==> src/rtl/pipeline_hazard_ctrl.sv <==
// Hazard controller for a five-stage pipeline: load-use stall, taken-branch flush,
// data-memory wait with timeout halt, and stall/flush performance counters.
module pipeline_hazard_ctrl #(
   parameter int CNT_W   = 32,
   parameter int TIMEOUT = 16
) (
   input  logic             clk,
   input  logic             rst,
   input  logic [4:0]       id_rs1,
   input  logic [4:0]       id_rs2,
   input  logic [4:0]       ex_rd,
   input  logic             ex_mem_read,
   input  logic             ex_branch_taken,
   input  logic             dmem_req,
   input  logic             dmem_ready,
   output logic             pc_write,
   output logic             ifid_write,
   output logic             idex_write,
   output logic             exmem_write,
   output logic             ifid_flush,
   output logic             idex_flush,
   output logic [1:0]       state,
   output logic             mem_timeout,
   output logic [CNT_W-1:0] stall_count,
   output logic [CNT_W-1:0] flush_count
);
   typedef enum logic [1:0] {RUN = 2'd0, MEM_WAIT = 2'd1, HALT = 2'd2} state_t;

   localparam logic [7:0] TIMEOUT_C = 8'(TIMEOUT);

   state_t     state_r;
   state_t     state_nxt;
   logic [7:0] wait_cnt;
   logic [7:0] wait_cnt_nxt;
   logic       load_use;
   logic       mem_block;
   logic       run_stall;
   logic       timeout_set;
   logic       stall_inc;
   logic       flush_inc;

   assign load_use  = ex_mem_read && (ex_rd != 5'd0) && ((ex_rd == id_rs1) || (ex_rd == id_rs2));
   assign mem_block = dmem_req && !dmem_ready;
   // A taken branch flushes the dependent instruction anyway, so it masks load-use.
   assign run_stall = load_use && !ex_branch_taken;
   assign state     = state_r;
   assign stall_inc = (state_r != HALT) && !pc_write;

   always_comb begin
      state_nxt    = state_r;
      wait_cnt_nxt = wait_cnt;
      timeout_set  = 1'b0;
      flush_inc    = 1'b0;
      pc_write     = 1'b0;
      ifid_write   = 1'b0;
      idex_write   = 1'b0;
      exmem_write  = 1'b0;
      ifid_flush   = 1'b0;
      idex_flush   = 1'b0;
      if (!rst) begin
         case (state_r)
            RUN, MEM_WAIT: begin
               if ((state_r == RUN) ? mem_block : !dmem_ready) begin
                  if (state_r == RUN) begin
                     state_nxt    = MEM_WAIT;
                     wait_cnt_nxt = 8'd1;
                  end else begin
                     wait_cnt_nxt = wait_cnt + 8'd1;
                     if (wait_cnt == TIMEOUT_C) begin
                        state_nxt   = HALT;
                        timeout_set = 1'b1;
                     end
                  end
               end else begin
                  pc_write    = !run_stall;
                  ifid_write  = !run_stall;
                  idex_write  = 1'b1;
                  exmem_write = 1'b1;
                  ifid_flush  = ex_branch_taken;
                  idex_flush  = ex_branch_taken || run_stall;
                  flush_inc   = ex_branch_taken;
                  state_nxt   = RUN;
               end
            end
            HALT: begin
               state_nxt = HALT;
            end
            default: begin
               state_nxt = RUN;
            end
         endcase
      end
   end

   always_ff @(posedge clk) begin
      if (rst) begin
         state_r     <= RUN;
         wait_cnt    <= '0;
         mem_timeout <= 1'b0;
         stall_count <= '0;
         flush_count <= '0;
      end else begin
         state_r  <= state_nxt;
         wait_cnt <= wait_cnt_nxt;
         if (timeout_set) begin
            mem_timeout <= 1'b1;
         end
         if (stall_inc) begin
            stall_count <= stall_count + CNT_W'(1);
         end
         if (flush_inc) begin
            flush_count <= flush_count + CNT_W'(1);
         end
      end
   end
endmodule
==> config.mk <==
export PLATFORM = ihp-sg13g2
export DESIGN_NAME = pipeline_hazard_ctrl
export DESIGN_NICKNAME = d
export VERILOG_FILES = /design/src/rtl/pipeline_hazard_ctrl.sv
export SDC_FILE = /design/constraint.sdc
export NUM_CORES = 1
export LEC_CHECK = 0
export ABC_AREA = 1
export BUFFER_PORTS_ARGS = -buffer_cell sg13g2_buf_2
export CAP_MARGIN = 20
export CORE_ASPECT_RATIO = 0.8
export CORE_MARGIN = 24
export CORE_UTILIZATION = 55
export CTS_CLUSTER_DIAMETER = 200
export DETAILED_ROUTE_END_ITERATION = 12
export MAX_ROUTING_LAYER = Metal4
export PLACE_DENSITY = 0.82
export SLEW_MARGIN = 20
export SYNTH_ARGS = -nofsm -noshare
export SYNTH_HDL_FRONTEND = slang
export SYNTH_SLANG_ARGS = --single-unit
==> constraint.sdc <==
create_clock -name clk -period 2.2 [get_ports clk]
set_input_delay 0.44 -clock clk [delete_from_list [all_inputs] [get_ports clk]]
set_output_delay 0.44 -clock clk [all_outputs]
set_load 0.005 [all_outputs]
==> results.sh <==
export IMPL_max_slew_worst_pin_slew_ns=0.313
export IMPL_max_cap_violations=0
export IMPL_netSwitchingFraction=0.150
export IMPL_synth_cell_type_count=29
export IMPL_rsz0062_at_grt="true"
export IMPL_p_clk_frac=0.317
export IMPL_wl_metal4_um=393
export IMPL_numClockSinks=75
export IMPL_max_slew_margin=0.875
export IMPL_synth_flop_cell="dfrbpq_1"
export IMPL_ant_nets=0
export IMPL_yosys_register_bits=75
export IMPL_dieWidth_um=173
export IMPL_p_switching_uw=432
export IMPL_firstDrtPassIters=4
export IMPL_viasPerCell=5.03
export IMPL_max_stage_delay_ns=0.20
export IMPL_n_antenna_cell=0
export IMPL_die_area_mm2=0.0255
export IMPL_synth_area_mm2=0.00685
export IMPL_finalCritPeriodShare=0.994
export IMPL_routed_wl_mm=14.6
export IMPL_final_cell_mix="buf_2 (96), tiehi (75), nor2_1 (74)"
export IMPL_cp_max_fo=4
export IMPL_clk_pin_slew_worst_paths_ns=0.03
export IMPL_wl_per_cell_um=20.7
export IMPL_crit_chain="nand2_2 -> nor3_2 -> nand4_1 -> nor3_2 -> nand4_1 -> nor3_1 -> nand4_1 -> nor3_2 -> nand3_1 -> nor3_2 -> nand3_1 -> nor2_2 -> buf_1 -> nand2_1 -> nand2_1 -> and3_1"
export IMPL_hold_ws_ns=0.286
export IMPL_tap_cells=0
export IMPL_combPwrFrac=0.037
export IMPL_cp_common_cell="nor3_2"
export IMPL_max_vdd_ir_drop_mv=7.16
export IMPL_vias=3540
export IMPL_endpoint_kind="flop"
export IMPL_min_period_ns=2.19
export IMPL_area_growth_pct=34.7
export IMPL_remaining_drc_errors=0
export IMPL_ctsHoldBuffers=0
export IMPL_critPathLaunchType="flop"
export IMPL_numCtsBuffers=17
export IMPL_intPower_mw=2.45
export IMPL_clk_latency_ns=0.33
export IMPL_antenna_found_initial=0
export IMPL_clock_path_buffers=2
export IMPL_drive_gt1_frac=0.251
export IMPL_wl_metal2_mm=8.00
export IMPL_drtIter0Drc=192
export IMPL_p_per_area_mw_per_mm2=313
export IMPL_violations="fanout limit"
export IMPL_place_hpwl_mm=11.4
export IMPL_outcome="complete, but fails checks"
export IMPL_cts_root_buf="buf_4"
export IMPL_core_area_mm2=0.0117
export IMPL_syn_inst=448
export IMPL_grt_usage=0.104
export IMPL_seq_area_frac_synth=0.537
export IMPL_dp_cells=642
export IMPL_hold_class="flop to flop"
export IMPL_max_freq_mhz=457
export IMPL_place_congestion=0.714
export IMPL_final_common_cell="buf_2"
export IMPL_route_metal3_wl_mm=6.20
export IMPL_ys_warn_count=1
export IMPL_setup_violations=0
export IMPL_grt_max_degree=17
export IMPL_power_frac_seq=0.646
export IMPL_rows=25
export IMPL_critPathSlowestCell="dfrbpq_2"
export IMPL_grt_pass1_vias=3475
export IMPL_grt_pass1_wl_mm=21.8
export IMPL_final_cells=704
export IMPL_hold_viol_final=0
export IMPL_grt_ovfl_total=0
export IMPL_io_buffers=93
export IMPL_crit_required_ns=2.41
export IMPL_ios=94
export IMPL_initial_core_util=0.583
export IMPL_cts_tree="built"
export IMPL_syn_avg_cell_area_um2=15.3
export IMPL_die_h_um=148
export IMPL_fin_nets=722
export IMPL_cp_data_arrival_time_ns=2.40
export IMPL_finalClockSkew_ns=0.00434
export IMPL_drv_fanout=1
export IMPL_ctsHtreeMaxLevel=4
export IMPL_p_leak_nw=206
export IMPL_maxSlewViolCount=0
export IMPL_path_class="flop to flop"
==> worst max-delay path, delay by kind of cell, from the launching register on <==
family | cells | cell delay [ns]
AND/OR/NAND/NOR | 15 | 1.78
flip-flops | 1 | 0.20
buffers and inverters | 1 | 0.10
==> repair_timing <==
item | CTS | global route
setup buffers | 0 | 40
resized for setup | 0 | 25
setup endpoints to repair | 0 | 13
==> metal layers <==
layer	track usage	vias up	share of wire
Metal1	-	1942	-
Metal2	0.189	1524	0.55
Metal3	0.118	74	0.42
Metal4	0.00105	0	0.027
Metal5	-	-	0
==> cell families after synthesis <==
family | synth area share
other cells | 0.00106
flops | 0.537
simple gates | 0.342
buf+inv | 0.0689
xor+xnor | 0.0297
compound gates | 0.0215
==> through the flow <==
stage	cell area, µm²	setup WS, ns	power (mW)	TNS (ns)	util
2_1_floorplan	7380	0.115	1.94	0	-
3_3_place_gp	8420	-0.00759	1.98	-0.00759	0.717
3_5_place_dp	8420	-0.0762	1.98	-0.288	0.717
4_1_cts	8840	0.0280	2.89	0	0.753
5_1_grt	9230	-0.190	2.97	-1.27	0.785
6_report	9230	0.0130	2.88	0	0.785
==> cells in the mapped netlist (all sizes together) (2+ instances only) <==
cell	count	area [µm²]
nand3b	2	25.4
xor2	6	87.1
nor3	72	697
nand2	50	403
nand4	16	174
and2	3	27.2
dfrbpq	75	3670
buf	9	65.3
nor4	5	65.3
xnor2	8	116
nor2	86	657
and3	4	50.8
o21ai	4	36.3
nor2b	12	127
inv	71	406
nand3	11	99.8
a21oi	10	96.2
==> layout make-up <==
class | instances | area (µm²)
fillers | 524 | 2520
clock inverters | 5 | 27.2
inverters | 71 | 412
tie cells | 75 | 544
multi-input cells | 292 | 2770
repair buffers | 169 | 1400
flip-flops and latches | 75 | 3680
clock buffers | 17 | 392
==> registers in the layout, summed over array words and instances, names as in the netlist <==
name         cells
flush_count     32
stall_count     32
wait_cnt         8
state            2
mem_timeout      1
==> final timing paths <==
kind,startpoint,endpoint,slack (ns),cells past startpoint
hold reg to reg,wait_cnt[2],wait_cnt[2],0.29,2
setup / recovery,stall_count[1],stall_count[29],0.01,16
setup reg to reg,stall_count[1],stall_count[29],0.01,16
hold / removal,wait_cnt[2],wait_cnt[2],0.29,2
==> power by group through the flow <==
stage	clock [mW]	combinational (mW)	sequential (mW)
after global routing	0.989	0.120	1.86
after floorplan	0	0.0563	1.88
after global placement	0	0.0964	1.88
after detailed placement	0	0.0989	1.88
final	0.915	0.107	1.86
after CTS	0.931	0.0993	1.86
(Power assumes the default switching activity.)
